**config.mk**
```make
export PLATFORM = ihp-sg13g2
export DESIGN_NAME = alu_core
export DESIGN_NICKNAME = d
export VERILOG_FILES = /design/src/rtl/alu_core_pkg.sv /design/src/rtl/alu_core_iter.sv /design/src/rtl/alu_core.sv
export SDC_FILE = /design/constraint.sdc
export NUM_CORES = 1
export LEC_CHECK = 0
export BUFFER_PORTS_ARGS = -buffer_cell sg13g2_buf_2
export CAP_MARGIN = 15
export CORE_ASPECT_RATIO = 1.75
export CORE_UTILIZATION = 40
export CTS_BUF_LIST = sg13g2_buf_4
export CTS_CLUSTER_DIAMETER = 60
export DETAILED_ROUTE_END_ITERATION = 16
export GPL_TIMING_DRIVEN = 0
export PLACE_DENSITY_LB_ADDON = 0.08
export SLEW_MARGIN = 20
export SYNTH_ARGS = -nofsm -noshare
export SYNTH_HDL_FRONTEND = slang
export SYNTH_HIERARCHICAL = 1
export SYNTH_SLANG_ARGS = --single-unit
```
**constraint.sdc**
```tcl
create_clock -name clk -period 4.1 [get_ports clk]
set_input_delay 0.82 -clock clk [delete_from_list [all_inputs] [get_ports clk]]
set_output_delay 0.82 -clock clk [all_outputs]
set_load 0.005 [all_outputs]
```
**src/rtl/alu_core_pkg.sv**
```systemverilog
// -----------------------------------------------------------------------------
// alu_core_pkg
//   Shared ALU opcode encodings for alu_core and its iterative unit, plus a
//   helper that classifies an opcode as multi-cycle.
//   Optional feature macro: ALU_DIV_EN (divider on alu_div).
// -----------------------------------------------------------------------------
package alu_core_pkg;

   localparam logic [3:0] alu_none   = 4'd0;
   localparam logic [3:0] alu_pass_a = 4'd1;
   localparam logic [3:0] alu_pass_b = 4'd2;
   localparam logic [3:0] alu_add    = 4'd3;
   localparam logic [3:0] alu_sub    = 4'd4;
   localparam logic [3:0] alu_inc    = 4'd5;
   localparam logic [3:0] alu_dec    = 4'd6;
   localparam logic [3:0] alu_shl    = 4'd7;
   localparam logic [3:0] alu_shr    = 4'd8;
   localparam logic [3:0] alu_mul    = 4'd9;
   localparam logic [3:0] alu_div    = 4'd10;

   // Ops handled by alu_iter (WIDTH iterations) rather than in one cycle.
   function automatic logic is_iter_op(input logic [3:0] op);
`ifdef ALU_DIV_EN
      return (op == alu_mul) || (op == alu_div);
`else
      return (op == alu_mul);
`endif
   endfunction

endpackage

```
**src/rtl/alu_core_iter.sv**
```systemverilog
// -----------------------------------------------------------------------------
// alu_iter
//   Iterative unit: LSB-first shift-add multiplier and, with ALU_DIV_EN defined,
//   a restoring unsigned divider. One iteration per step_i; the caller counts
//   WIDTH steps.
//   Ports: clk, rstn (sync, active low), load_i (capture operands),
//          step_i (one iteration), div_i (ALU_DIV_EN only: select divide),
//          a_i/b_i operands, res_o (product low bits or quotient).
// -----------------------------------------------------------------------------
module alu_iter
   import alu_core_pkg::*;
#(
   parameter int WIDTH = 19
) (
   input  logic             clk,
   input  logic             rstn,
   input  logic             load_i,
   input  logic             step_i,
`ifdef ALU_DIV_EN
   input  logic             div_i,
`endif
   input  logic [WIDTH-1:0] a_i,
   input  logic [WIDTH-1:0] b_i,
   output logic [WIDTH-1:0] res_o
);

   // Multiply: acc = partial product, mcand shifts left, mplier shifts right.
   // Divide:   acc = partial remainder, mcand = divisor, mplier = dividend
   //           shifting out MSB-first while quotient bits shift in at the LSB.
   logic [WIDTH-1:0] acc_q, mcand_q, mplier_q;

`ifdef ALU_DIV_EN
   logic             div_q;
   logic [WIDTH:0]   rem_sh;
   assign rem_sh = {acc_q, mplier_q[WIDTH-1]};
`endif

   always_ff @(posedge clk) begin
      if (!rstn) begin
         acc_q    <= '0;
         mcand_q  <= '0;
         mplier_q <= '0;
`ifdef ALU_DIV_EN
         div_q    <= 1'b0;
`endif
      end else if (load_i) begin
         acc_q <= '0;
`ifdef ALU_DIV_EN
         div_q    <= div_i;
         mcand_q  <= div_i ? b_i : a_i;
         mplier_q <= div_i ? a_i : b_i;
`else
         mcand_q  <= a_i;
         mplier_q <= b_i;
`endif
      end else if (step_i) begin
`ifdef ALU_DIV_EN
         if (div_q) begin
            // Divisor 0 always "fits", so the quotient saturates to all ones.
            if (rem_sh >= {1'b0, mcand_q}) begin
               acc_q    <= WIDTH'(rem_sh - {1'b0, mcand_q});
               mplier_q <= {mplier_q[WIDTH-2:0], 1'b1};
            end else begin
               acc_q    <= rem_sh[WIDTH-1:0];
               mplier_q <= {mplier_q[WIDTH-2:0], 1'b0};
            end
         end else
`endif
         begin
            if (mplier_q[0]) acc_q <= acc_q + mcand_q;
            mcand_q  <= mcand_q << 1;
            mplier_q <= mplier_q >> 1;
         end
      end
   end

`ifdef ALU_DIV_EN
   assign res_o = div_q ? mplier_q : acc_q;
`else
   assign res_o = acc_q;
`endif

endmodule

```
**src/rtl/alu_core.sv**
```systemverilog
// -----------------------------------------------------------------------------
// alu_core
//   Sequential ALU between the A/B bus muxes and the C bus. Latches operands and
//   opcode on an accepted start, runs single-cycle ops or the iterative unit,
//   and drives a registered result plus Z flag with a one-cycle done pulse.
//   Optional feature macro: ALU_DIV_EN (restoring divider for alu_div).
//   Ports: clk, rstn (sync, active low), start, ALU_OP[3:0], a_in, b_in,
//          c_out (result, held), z_flag (result==0, held), busy, done.
// -----------------------------------------------------------------------------
module alu_core
   import alu_core_pkg::*;
#(
   parameter int WIDTH = 19,
   parameter int CNT_W = 5
) (
   input  logic             clk,
   input  logic             rstn,
   input  logic             start,
   input  logic [3:0]       ALU_OP,
   input  logic [WIDTH-1:0] a_in,
   input  logic [WIDTH-1:0] b_in,
   output logic [WIDTH-1:0] c_out,
   output logic             z_flag,
   output logic             busy,
   output logic             done
);

   typedef enum logic [1:0] {ST_IDLE, ST_ITER, ST_DONE} state_e;

   state_e           state_q;
   logic [CNT_W-1:0] cnt_q;
   logic [3:0]       op_q;
   logic [WIDTH-1:0] a_q, b_q, c_q;
   logic             z_q, busy_q, done_q;
   logic [WIDTH-1:0] sc_res, iter_res, res;
   logic             accept;

   // Outputs are registered, so they trail the state by one edge; the done
   // cycle is spent back in IDLE with done_q high and must still block start.
   assign accept = (state_q == ST_IDLE) && start && !done_q;

   alu_iter #(.WIDTH(WIDTH)) u_iter (
      .clk    (clk),
      .rstn   (rstn),
      .load_i (accept && is_iter_op(ALU_OP)),
      .step_i (state_q == ST_ITER),
`ifdef ALU_DIV_EN
      .div_i  (ALU_OP == alu_div),
`endif
      .a_i    (a_in),
      .b_i    (b_in),
      .res_o  (iter_res)
   );

   always_comb begin
      sc_res = '0;
      case (op_q)
         alu_pass_a: sc_res = a_q;
         alu_pass_b: sc_res = b_q;
         alu_add:    sc_res = a_q + b_q;
         alu_sub:    sc_res = a_q - b_q;
         alu_inc:    sc_res = a_q + WIDTH'(1);
         alu_dec:    sc_res = a_q - WIDTH'(1);
         alu_shl:    sc_res = (32'(b_q[4:0]) >= WIDTH) ? '0 : (a_q << b_q[4:0]);
         alu_shr:    sc_res = (32'(b_q[4:0]) >= WIDTH) ? '0 : (a_q >> b_q[4:0]);
         default:    sc_res = '0;
      endcase
   end

   assign res = is_iter_op(op_q) ? iter_res : sc_res;

   always_ff @(posedge clk) begin
      if (!rstn) begin
         state_q <= ST_IDLE;
         cnt_q   <= '0;
         op_q    <= alu_none;
         a_q     <= '0;
         b_q     <= '0;
         c_q     <= '0;
         z_q     <= 1'b0;
         busy_q  <= 1'b0;
         done_q  <= 1'b0;
      end else begin
         done_q <= 1'b0;
         case (state_q)
            ST_IDLE: begin
               busy_q <= accept;
               if (accept) begin
                  op_q    <= ALU_OP;
                  a_q     <= a_in;
                  b_q     <= b_in;
                  cnt_q   <= '0;
                  state_q <= is_iter_op(ALU_OP) ? ST_ITER : ST_DONE;
               end
            end
            ST_ITER: begin
               if (cnt_q == CNT_W'(WIDTH - 1)) begin
                  cnt_q   <= '0;
                  state_q <= ST_DONE;
               end else begin
                  cnt_q <= cnt_q + CNT_W'(1);
               end
            end
            ST_DONE: begin
               c_q     <= res;
               z_q     <= (res == '0);
               done_q  <= 1'b1;
               state_q <= ST_IDLE;
            end
            default: state_q <= ST_IDLE;
         endcase
      end
   end

   assign c_out  = c_q;
   assign z_flag = z_q;
   assign busy   = busy_q;
   assign done   = done_q;

endmodule

```
### Word-level counts from Yosys, hierarchy flattened

Index checks and enable logic that the tools add are counted.

* register bits: 128
* word-level logic and storage cells: 66
* output and inout port bits: 22
* bits of input ports: 45

* bitwise logic cells: 1
* equal/unequal tests: 15
* add/sub/neg operators: 6
* order comparisons: 1
* reductions and logical operators: 13
* shift operators: 2
* muxes and demuxes: 16

Operator list (count)
* one-hot mux 19 bit (8 select lines): 1
* two-way mux 19 bit: 7
* adder 19 bit: 2
* adder 19 x 1 -> 19 bit (second input constant): 1
* logical NOT 19 bit: 1
* left shift 19 x 5 -> 19 bit: 1
* right shift 19 x 5 -> 19 bit: 1
* subtractor 19 x 1 -> 19 bit (second input constant): 1
* subtractor 19 bit: 1
* == test 4 x 3 -> 1 bit (second input constant): 4
* == test 4 bit (second input constant): 3
* two-way mux 5 bit: 2
* one-hot mux 5 bit (2 select lines): 1
* == test 4 x 2 -> 1 bit (second input constant): 2
* AND reduction 2 bit: 4
* two-way mux 2 bit: 3
* adder 5 x 1 -> 5 bit (second input constant): 1
* == test 5 bit (second input constant): 1
* >= comparator 5 bit (second input constant): 1
* == test 4 x 1 -> 1 bit (second input constant): 1
* != test 2 bit (second input constant): 2
* one-hot mux 2 bit (2 select lines): 1
* nonzero test 2 bit: 2
* logical AND 1 bit: 3
* other kinds (7): 7

### Longest topological paths before layout

Gate-level depths: netlist of the first run.

* word-level depth: 5
* gate-level depth with buffers: 17
* gate-level depth less buffers: 13

### Cells and area by module

The synthesis of the first run kept the hierarchy.

Modules (own cells, without submodules)
* alu_core: sequential area each 3478.2 um^2, instances 1, area an instance 13203.5 um^2, cells each 965
* alu_iter: sequential area each 2792.4 um^2, instances 1, area an instance 6818.4 um^2, cells each 486

### Least setup slack after synthesis of the first run

OpenSTA, ideal clock, no wires.

* kind: flip-flop to flip-flop
* start point: reg b_q[5]
* end point: reg z_q (netlist: z_flag)
* slack: 1845 ps
* arrival time: 2125 ps
* path buffers: 1
* library setup time: 129 ps
* required time: 3971 ps
* stages on the path, launching flop included: 15
* clock period less this slack: 2255 ps
* cell sequence: dfrbpq_1 -> buf_4 -> or4_1 -> or4_1 -> xor2_1 -> a221oi_1 -> xor2_1 -> nand2b_1 -> a21o_1 -> a221oi_1 -> a22oi_1 -> xnor2_1 -> a21oi_2 -> nand4_1 -> o21ai_1

* cells in the longest elaborated chain, start to end: 4
* elaborated cells between the ends (all ways): 5
* classes of those cells: 2 x add/sub; 2 x mux; 1 x reduce/logical

RTL lines
* from (decl): RTL line alu_core.sv:33 `logic [WIDTH-1:0] a_q, b_q, c_q;`
* from (signal assigned): RTL line alu_core.sv:91 `b_q <= b_in;`
* subtractor 19 bit or adder 19 bit (tied branches): RTL line alu_core.sv:61, alu_core.sv:60
* one-hot mux 19 bit (8 select lines) (*): RTL line alu_core.sv:57 `case (op_q)`
* two-way mux 19 bit (*): RTL line alu_core.sv:70 `assign res = is_iter_op(op_q) ? iter_res : sc_res;`
* logical NOT 19 bit (*): RTL line alu_core.sv:106 `z_q <= (res == '0);`
* to (signal assigned): RTL line alu_core.sv:106
* to (decl): RTL line alu_core.sv:34 `logic z_q, busy_q, done_q;`

Every way passes the cells marked *; elsewhere a longest branch is shown, timed or not.
A chain may end at the register's enable or synchronous reset.

### Worst setup path after layout of the first run

* start point: reg b_q[1]
* end point: reg z_q (netlist: z_flag)

* cells in the longest elaborated chain, start to end: 5
* elaborated cells between the ends (all ways): 10
* classes of those cells: 2 x add/sub; 1 x order compare; 2 x shift; 4 x mux; 1 x reduce/logical

RTL lines (RTL line)
* branches (longest 2 deep; another with subtractor 19 bit)
* one-hot mux 19 bit (8 select lines) (*): alu_core.sv:57
* two-way mux 19 bit (*): alu_core.sv:70
* logical NOT 19 bit (*): alu_core.sv:106

Mark *: on every way between the ends.

==> out/qor.csv, run 1 <==
metric,value,unit
path_common_cell,buf_1,
cpMaxStageDelayCell,buf_1,
cpPeakStageDelay,0.25,ns
period_share,0.907,
fill_cells,3111,
die_width,204,um
end_kind,flop,
synthDominantCellAreaShare,0.313,
cts_tree,done,
hold_violations,0,
dr_total_vias,12100,
avgSynthCellArea,13.8,sq um
grt_pass1_wl,90.5,mm
worstPathArrival,4.01,ns
path_cells,buf_2 -> buf_8 -> buf_1 -> buf_1 -> buf_1 -> buf_2 -> buf_1 -> buf_1 -> buf_1 -> buf_1 -> buf_1 -> mux4_1 -> mux2_1 -> a22oi_1 -> and4_1 -> nand4_1 -> nor4_1 -> nand4_1 -> o21ai_1,
crit_fanout,8,
start_util,0.408,
hold_depth,2,
cp-start-kind,flop,
cts_root_buffer,buf_4,
max-vdd-ir-drop,2.79,mV
pin_count,67,
num_antenna_cells,0,
antenna_found_initial,0,
synth_top_cell_by_area,dfrbpq_1,
maxCapViolCount,0,
postLayoutSetupSlackWorst,0.382,ns
rrSetupSlack,0.38,ns
dp_hpwl,53.3,mm
core-area,49000,sq um
r2r-end,z_flag,
worst_slew_pin_slew,0.491,ns
firstDrtPassIters,5,
vias_per_cell,6.77,
path_class,reg2reg,
finish.net_count,1840,
grt_overflow,0,
wl_per_cell,35.5,um
area_growth,14.8,%
post-cts-setup-buffers,0,
dp.cells,1744,
relSlewSlack,0.804,
synth_warnings,4,
maxSlewViolCount,0,
ctsResizeCount,0,
clk_latency,0.43,ns
yosys_most_used_dff,dfrbpq_1,
die_h,331,um
synth_area,20000,sq um
fin_util,0.469,
dieArea,67600,sq um
required,4.39,ns
min_to,z_flag,
clk_path_buf_depth,3,
cts_buffers,49,
rsz0062_at_grt,false,
drv_fanout,1,
synth_area_leaders,"dfrbpq_1 31%, mux2_1 8.1%, o21ai_1 5.8%",
ys_top_cells_by_count,"128 x dfrbpq_1, 128 x o21ai_1, 124 x nand2_1",
fp-row-count,77,
finalSetupViolCount,0,
fmaxAchievable,269,MHz
placed_cell_area,22300,sq um
final_area,23000,sq um
portBuffers,66,
drive_gt1_frac,0.0931,
rr_startpoint,b_q[1],
synth_cell_types,39,
yosysSeqAreaShare,0.313,
grt_max_degree,17,
synth_seq_cells,128,
nWellTaps,0,
syn_inst,1451,
hold_start,z_flag,
grt_usage,0.126,
tns,0,ns
dp_slack,0.552,ns
final_cells,1793,
status,"finished, violations left",
drt-initial-drc-count,1446,
fin_crit,3.72,ns
place_congestion,0.547,
hold_class,reg2reg,
route.detailed.drc,0,
cts_max_level,5,
violations,fanout limit,
worst-r2r-cell-count,19,
antenna_left,0,
fin_worst_skew,0.0196,ns
first_global_vias,11300,
cts.clk_slew.worst_paths,0.04,ns
cellLeakagePower,1700,nW
wl,63.6,mm
ctsHoldBuffers,0,
p_per_area,146,nW/um^2
cts.sinks,128,
[registers in the layout, summed over array words and instances, names as in the netlist]
signal	cells
b_q	19
c_out	19
u_iter/mplier_q	19
state_q	2
done	1
u_iter/mcand_q	19
op_q	4
busy	1
z_flag	1
cnt_q	5
u_iter/res_o	19
a_q	19
[metrics by stage]
step,hold slack (ns),power (mW)
after CTS,0.305,3.35
after floorplan,0.274,2.29
after global routing,0.318,3.50
after global placement,0.280,2.53
final,0.302,3.36
after detailed placement,0.293,2.56
[layout by cell type, fill, tap and decap left out, types with 3 or more instances in the layout]
| cell type | Yosys | layout |
|---|---|---|
| buf_1 | 114 | 215 |
| o21ai_1 | 128 | 128 |
| dfrbpq_1 | 128 | 128 |
| tiehi | 2 | 128 |
| nand2_1 | 124 | 124 |
| nor2_1 | 120 | 120 |
| and2_1 | 114 | 114 |
| a21oi_1 | 93 | 93 |
| mux2_1 | 89 | 89 |
| buf_2 | 13 | 79 |
| buf_4 | 13 | 62 |
| nor2b_1 | 54 | 54 |
| nand3_1 | 52 | 52 |
| a22oi_1 | 48 | 48 |
| xnor2_1 | 45 | 45 |
| inv_1 | 44 | 44 |
| a221oi_1 | 36 | 36 |
| nor3_1 | 35 | 35 |
| nand4_1 | 28 | 28 |
| nand2b_1 | 22 | 22 |
| mux4_1 | 19 | 19 |
| xor2_1 | 18 | 18 |
| nor4_1 | 15 | 15 |
| or2_1 | 15 | 15 |
| and4_1 | 12 | 12 |
| or3_1 | 12 | 12 |
| and3_1 | 10 | 10 |
| or4_1 | 10 | 10 |
| a21o_1 | 9 | 9 |
| buf_8 | 6 | 6 |
| nand2_2 | 4 | 4 |
| nor3_2 | 3 | 3 |
| nor4_2 | 3 | 3 |
| nor2_2 | 3 | 3 |
| nand3b_1 | 3 | 3 |
| a21oi_2 | 3 | 3 |
[metal layers]
metal / vias to the layer above / wire length (um) / global-route usage
Metal4: 51 / 11400 / 0.0506
Metal3: 840 / 21300 / 0.146
Metal5: - / 220 / 0
Metal1: 5760 / - / -
Metal2: 5491 / 30700 / 0.336
[power by group]
part / switching, mW / internal [mW]
clock: 0.356 / 0.435
combinational: 0.492 / 0.309
sequential: 0.0164 / 1.74
total: 0.864 / 2.49
[cells by family (layout without fill, tap and decap cells)]
kind of cell	count (synthesis)	count (layout)	share of synthesized area
AND/OR/NAND/NOR	642	642	0.287
AO/OA/AOI/OAI	317	317	0.160
buffers and inverters	191	407	0.0760
flip-flops	128	128	0.313
multiplexers	108	108	0.117
XOR/XNOR	63	63	0.0457
other	2	128	0.000725
[critical path, delay by kind of cell (launching register included)]
| family | cells | cell delay, ns |
|---|---|---|
| buffers and inverters | 11 | 2.05 |
| and+or+nand+nor | 4 | 0.72 |
| muxes | 2 | 0.35 |
| AOI/OAI and AO/OA | 2 | 0.30 |
| DFF | 1 | 0.17 |
[area by class of cell]
| class | count | area [sq um] | area share |
|---|---|---|---|
| tie | 128 | 929 | 0.0404 |
| clock buffer | 49 | 711 | 0.0309 |
| timing repair buffer | 167 | 1330 | 0.0580 |
| multi-input combinational | 1130 | 12200 | 0.532 |
| buffer | 146 | 1280 | 0.0555 |
| inverter | 45 | 247 | 0.0107 |
| sequential | 128 | 6270 | 0.273 |
[how the worst max path moves through the flow]
| stage | start | to | slack (ns) | cells after the start |
|---|---|---|---|---|
| floorplan | b_q[5] | z_flag | 1.85 | 14 |
| global placement | op_q[1] | z_flag | 1.13 | 15 |
| detailed placement | b_q[1] | z_flag | 0.55 | 19 |
| CTS | b_q[1] | z_flag | 0.54 | 19 |
| global route | b_q[1] | z_flag | 0.29 | 19 |
| finish | b_q[1] | z_flag | 0.38 | 19 |
(Power assumes the default switching activity.)
==> run 2: changes to the inputs <==
Settings changed: CELL_PAD_IN_SITES_DETAIL_PLACEMENT set to 1, CELL_PAD_IN_SITES_GLOBAL_PLACEMENT set to 1.
==> out/qor.csv, run 2 (synthesis results as in run 1) <==
metric,value,unit
max-vdd-ir-drop,4.72,mV
drive_gt1_frac,0.0931,
final_cell_mix,"215 x buf_1, 128 x o21ai_1, 128 x dfrbpq_1, 128 x tiehi, 124 x nand2_1",
fin_worst_skew,0.0111,ns
cts_max_level,5,
clk_latency,0.41,ns
rrSetupSlack,0.26,ns
post-cts-setup-buffers,0,
num_antenna_cells,0,
path_common_cell,buf_1,
dp_hpwl,56.9,mm
first_global_vias,11800,
area_growth,14.8,%
finish.net_count,1840,
crit_buf_inv,11,
min_to,z_flag,
cts_root_buffer,buf_4,
crit_fanout,8,
cts_tree,done,
maxSlewViolCount,0,
postLayoutSetupSlackWorst,0.264,ns
grt_usage,0.134,
ctsResizeCount,0,
maxCapViolCount,0,
relSlewSlack,0.775,
dp_slack,0.450,ns
ctsHoldBuffers,0,
drt-initial-drc-count,1004,
rr_startpoint,b_q[1],
metal4_length,10.4,mm
finalSetupViolCount,0,
tns,0,ns
final_area,23000,sq um
fill_cells,3618,
grt_max_degree,17,
hold_class,reg2reg,
antenna_left,0,
cellLeakagePower,1550,nW
die_width,204,um
die_h,331,um
grt_overflow,0,
core-area,49000,sq um
grt_pass1_wl,96.2,mm
status,"finished, violations left",
multi_input_area,12200,sq um
wl_per_cell,37.5,um
layout_commonest_cell,buf_1,
pin_count,67,
end_kind,flop,
drv_fanout,1,
fmaxAchievable,261,MHz
cpPeakStageDelay,0.28,ns
cp-start-kind,flop,
nWellTaps,0,
r2r-end,z_flag,
required,4.37,ns
p_per_area,146,nW/um^2
highest_layer,Metal5,
hold_start,z_flag,
layout.area.seq,6270,sq um
hold_depth,2,
portBuffers,66,
fin_crit,3.84,ns
clk_path_buf_depth,3,
path_class,reg2reg,
worst-r2r-cell-count,19,
cts.sinks,128,
placed_cell_area,22300,sq um
fp-row-count,77,
place_congestion,0.620,
hold_violations,0,
dr_total_vias,12200,
fin_util,0.469,
period_share,0.936,
cts.clk_slew.worst_paths,0.04,ns
cpMaxStageDelayCell,buf_1,
wl,67.2,mm
antenna_found_initial,0,
violations,fanout limit,
route.detailed.drc,0,
wl_metal2,35.2,mm
wl_metal3,21.6,mm
vias_per_cell,6.82,
worstPathArrival,4.11,ns
path_cells,buf_2 -> buf_8 -> buf_1 -> buf_1 -> buf_1 -> buf_2 -> buf_1 -> buf_1 -> buf_1 -> buf_1 -> buf_1 -> mux4_1 -> mux2_1 -> a22oi_1 -> and4_1 -> nand4_1 -> nor4_1 -> nand4_1 -> o21ai_1,
dieArea,67600,sq um
worst_slew_pin_slew,0.564,ns
start_util,0.408,
firstDrtPassIters,5,
rsz0062_at_grt,false,
cp_top_family,buffers and inverters,
cts_buffers,49,
==> run 2: cell counts in the layout (fill, tap and decap cells not counted) <==
Identical to the previous run, type by type.
==> run 2: power by group <==
group,internal (mW),switching (mW),total [mW]
logic,0.310,0.507,0.817
clock network,0.435,0.349,0.785
registers,1.74,0.0180,1.76
total,2.49,0.874,3.36
==> run 2: metrics by stage <==
stage               hold WS (ns)  total power, mW  instances
floorplan                  0.274             2.29       1577
CTS                        0.306             3.36       1793
global placement           0.278             2.54       1643
detailed placement         0.293             2.58       1744
global route               0.336             3.51       1793
finish                     0.302             3.36       1793
==> run 2: how the worst max path moves through the flow <==
stage / slack [ns] / end / cells past startpoint / start
finish: 0.26 / z_flag / 19 / b_q[1]
CTS: 0.42 / z_flag / 19 / b_q[1]
detailed placement: 0.45 / z_flag / 19 / b_q[1]
global placement: 1.04 / z_flag / 15 / b_q[0]
global route: 0.16 / z_flag / 18 / b_q[1]
floorplan: 1.85 / z_flag / 14 / b_q[5]
==> run 2: routing by layer <==
layer	vias up	global-route usage
Metal3	728	0.149
Metal2	5720	0.369
Metal4	16	0.0506
Metal1	5765	-
Metal5	-	0
==> run 2: area by class of cell <==
| cell class | instances | area share |
|---|---|---|
| plain buffers | 146 | 0.0555 |
| clock buffers | 49 | 0.0309 |
| inverters | 45 | 0.0107 |
| multi-input cells | 1130 | 0.532 |
| flip-flops and latches | 128 | 0.273 |
| tie cells | 128 | 0.0404 |
| repair buffers | 167 | 0.0580 |
==> run 2: worst reg2reg max path, stage delays in order (launching register included) <==
cell and delay [ns]:
dfrbpq_1 0.17, buf_2 0.11, buf_8 0.09, buf_1 0.18, buf_1 0.21, buf_1 0.28, buf_2 0.17, buf_1 0.28
buf_1 0.17, buf_1 0.26, buf_1 0.18, buf_1 0.26, mux4_1 0.24, mux2_1 0.15, a22oi_1 0.11, and4_1 0.26
nand4_1 0.16, nor4_1 0.17, nand4_1 0.13, o21ai_1 0.11
==> run 3: changes to the inputs <==
Settings changed: REMOVE_ABC_BUFFERS set to 1.
==> out/qor.csv, run 3 (synthesis results as in run 1) <==
metric,value,unit
cts_buffers,49,
relSlewSlack,0.733,
fin_crit,3.70,ns
maxCapViolCount,0,
cts_root_buffer,buf_4,
firstDrtPassIters,5,
cts_tree,done,
wl_metal2,32.5,mm
cpMaxStageDelayCell,a221oi_1,
clk_latency,0.42,ns
fp-row-count,77,
grt_max_degree,17,
finish.net_count,1749,
path_cells,buf_1 -> buf_1 -> buf_1 -> or4_1 -> nor2_1 -> a221oi_1 -> xnor2_1 -> or3_1 -> nand2b_1 -> a21o_1 -> a221oi_1 -> a22oi_1 -> o21ai_1 -> nand4_1 -> nor2_1 -> nor3_1,
path_class,reg2reg,
cts_max_level,5,
cellLeakagePower,1600,nW
worstPathArrival,3.99,ns
cts.sinks,128,
route.detailed.drc,0,
placed_cell_area,21400,sq um
nWellTaps,0,
maxSlewViolCount,0,
drv_fanout,1,
core-area,49000,sq um
dieArea,67600,sq um
grt_pass1_wl,85.8,mm
p_int,2.47,mW
status,"finished, violations left",
postLayoutSetupSlackWorst,0.398,ns
path_common_cell,buf_1,
rsz0062_at_grt,false,
tns,0,ns
hold_violations,0,
pwr-share-seq,0.540,
dp_hpwl,47.9,mm
violations,fanout limit,
crit_fanout,8,
grt_usage,0.116,
p_per_area,149,nW/um^2
hold-worst-slack,0.297,ns
place_congestion,0.519,
final_area,22100,sq um
final_cells,1702,
dp.cells,1653,
fmaxAchievable,270,MHz
power.total,3.29,mW
die_width,204,um
antenna_left,0,
worst_slew_pin_slew,0.670,ns
fin_worst_skew,0.0151,ns
clk_path_buf_depth,3,
layout_commonest_cell,buf_1,
fin_util,0.451,
final_cell_mix,"156 x buf_1, 128 x o21ai_1, 128 x dfrbpq_1, 128 x tiehi, 124 x nand2_1",
portBuffers,66,
antenna_found_initial,0,
hold_class,reg2reg,
post-cts-setup-buffers,0,
die_h,331,um
wl_per_cell,34.0,um
first_global_vias,11200,
grt_overflow,0,
ctsHoldBuffers,0,
cp_top_family,compound AO/OA/AOI/OAI gates,
finalSetupViolCount,0,
p_comb_frac,0.218,
pin_count,67,
metal4_length,4.79,mm
required,4.39,ns
start_util,0.408,
cpPeakStageDelay,0.49,ns
wl,57.9,mm
swShare,0.250,
area_growth,10.4,%
p_sw,823,uW
drive_gt1_frac,0.0799,
vias_per_cell,6.63,
clkPwrFrac,0.242,
drt-initial-drc-count,770,
crit_buf_inv,3,
wl_metal3,20.5,mm
cts.clk_slew.worst_paths,0.04,ns
num_antenna_cells,0,
dp_slack,0.380,ns
max-vdd-ir-drop,2.09,mV
dr_total_vias,11300,
period_share,0.903,
end_kind,flop,
cp-start-kind,flop,
-- run 3: worst min-delay path, stage by stage (launching register included) --
cell	delay, ns
dfrbpq_1	0.18
nand3_1	0.04
o21ai_1	0.04
-- run 3: path summary, 6_finish.rpt --
kind | slack [ns] | startpoint | endpoint | cells past startpoint
worst min register to register | 0.30 | z_flag | z_flag | 2
worst max-delay path | 0.40 | b_q[0] | c_out[18] | 16
worst min-delay path | 0.30 | z_flag | z_flag | 2
worst max register to register | 0.40 | b_q[0] | c_out[18] | 16
-- run 3: layout make-up --
| class | count | area [sq um] |
|---|---|---|
| tie | 128 | 929 |
| inverter | 45 | 247 |
| fill | 3630 | 26900 |
| sequential | 128 | 6270 |
| clock buffer | 49 | 711 |
| multi-input combinational | 1130 | 12200 |
| timing repair buffer | 222 | 1730 |
-- run 3: metal layers --
layer | track usage | vias to the layer above | part of all wire
Metal5 | 0 | - | 0.00083
Metal4 | 0.0186 | 14 | 0.083
Metal3 | 0.142 | 420 | 0.35
Metal2 | 0.325 | 5288 | 0.56
Metal1 | - | 5570 | -
-- run 3: timing repair --
item                                    4_1_cts  5_1_grt
endpoints found under the setup margin        0        1
gates resized for setup                       0        1
hold endpoints to repair                      0        0
-- run 3: power groups by stage --
stage	sequential [mW]	clock, mW	combinational (mW)
after global placement	1.85	0	0.622
after detailed placement	1.80	0	0.706
after floorplan	1.81	0	0.453
after global routing	1.78	0.880	0.781
final	1.78	0.798	0.717
after CTS	1.78	0.818	0.708
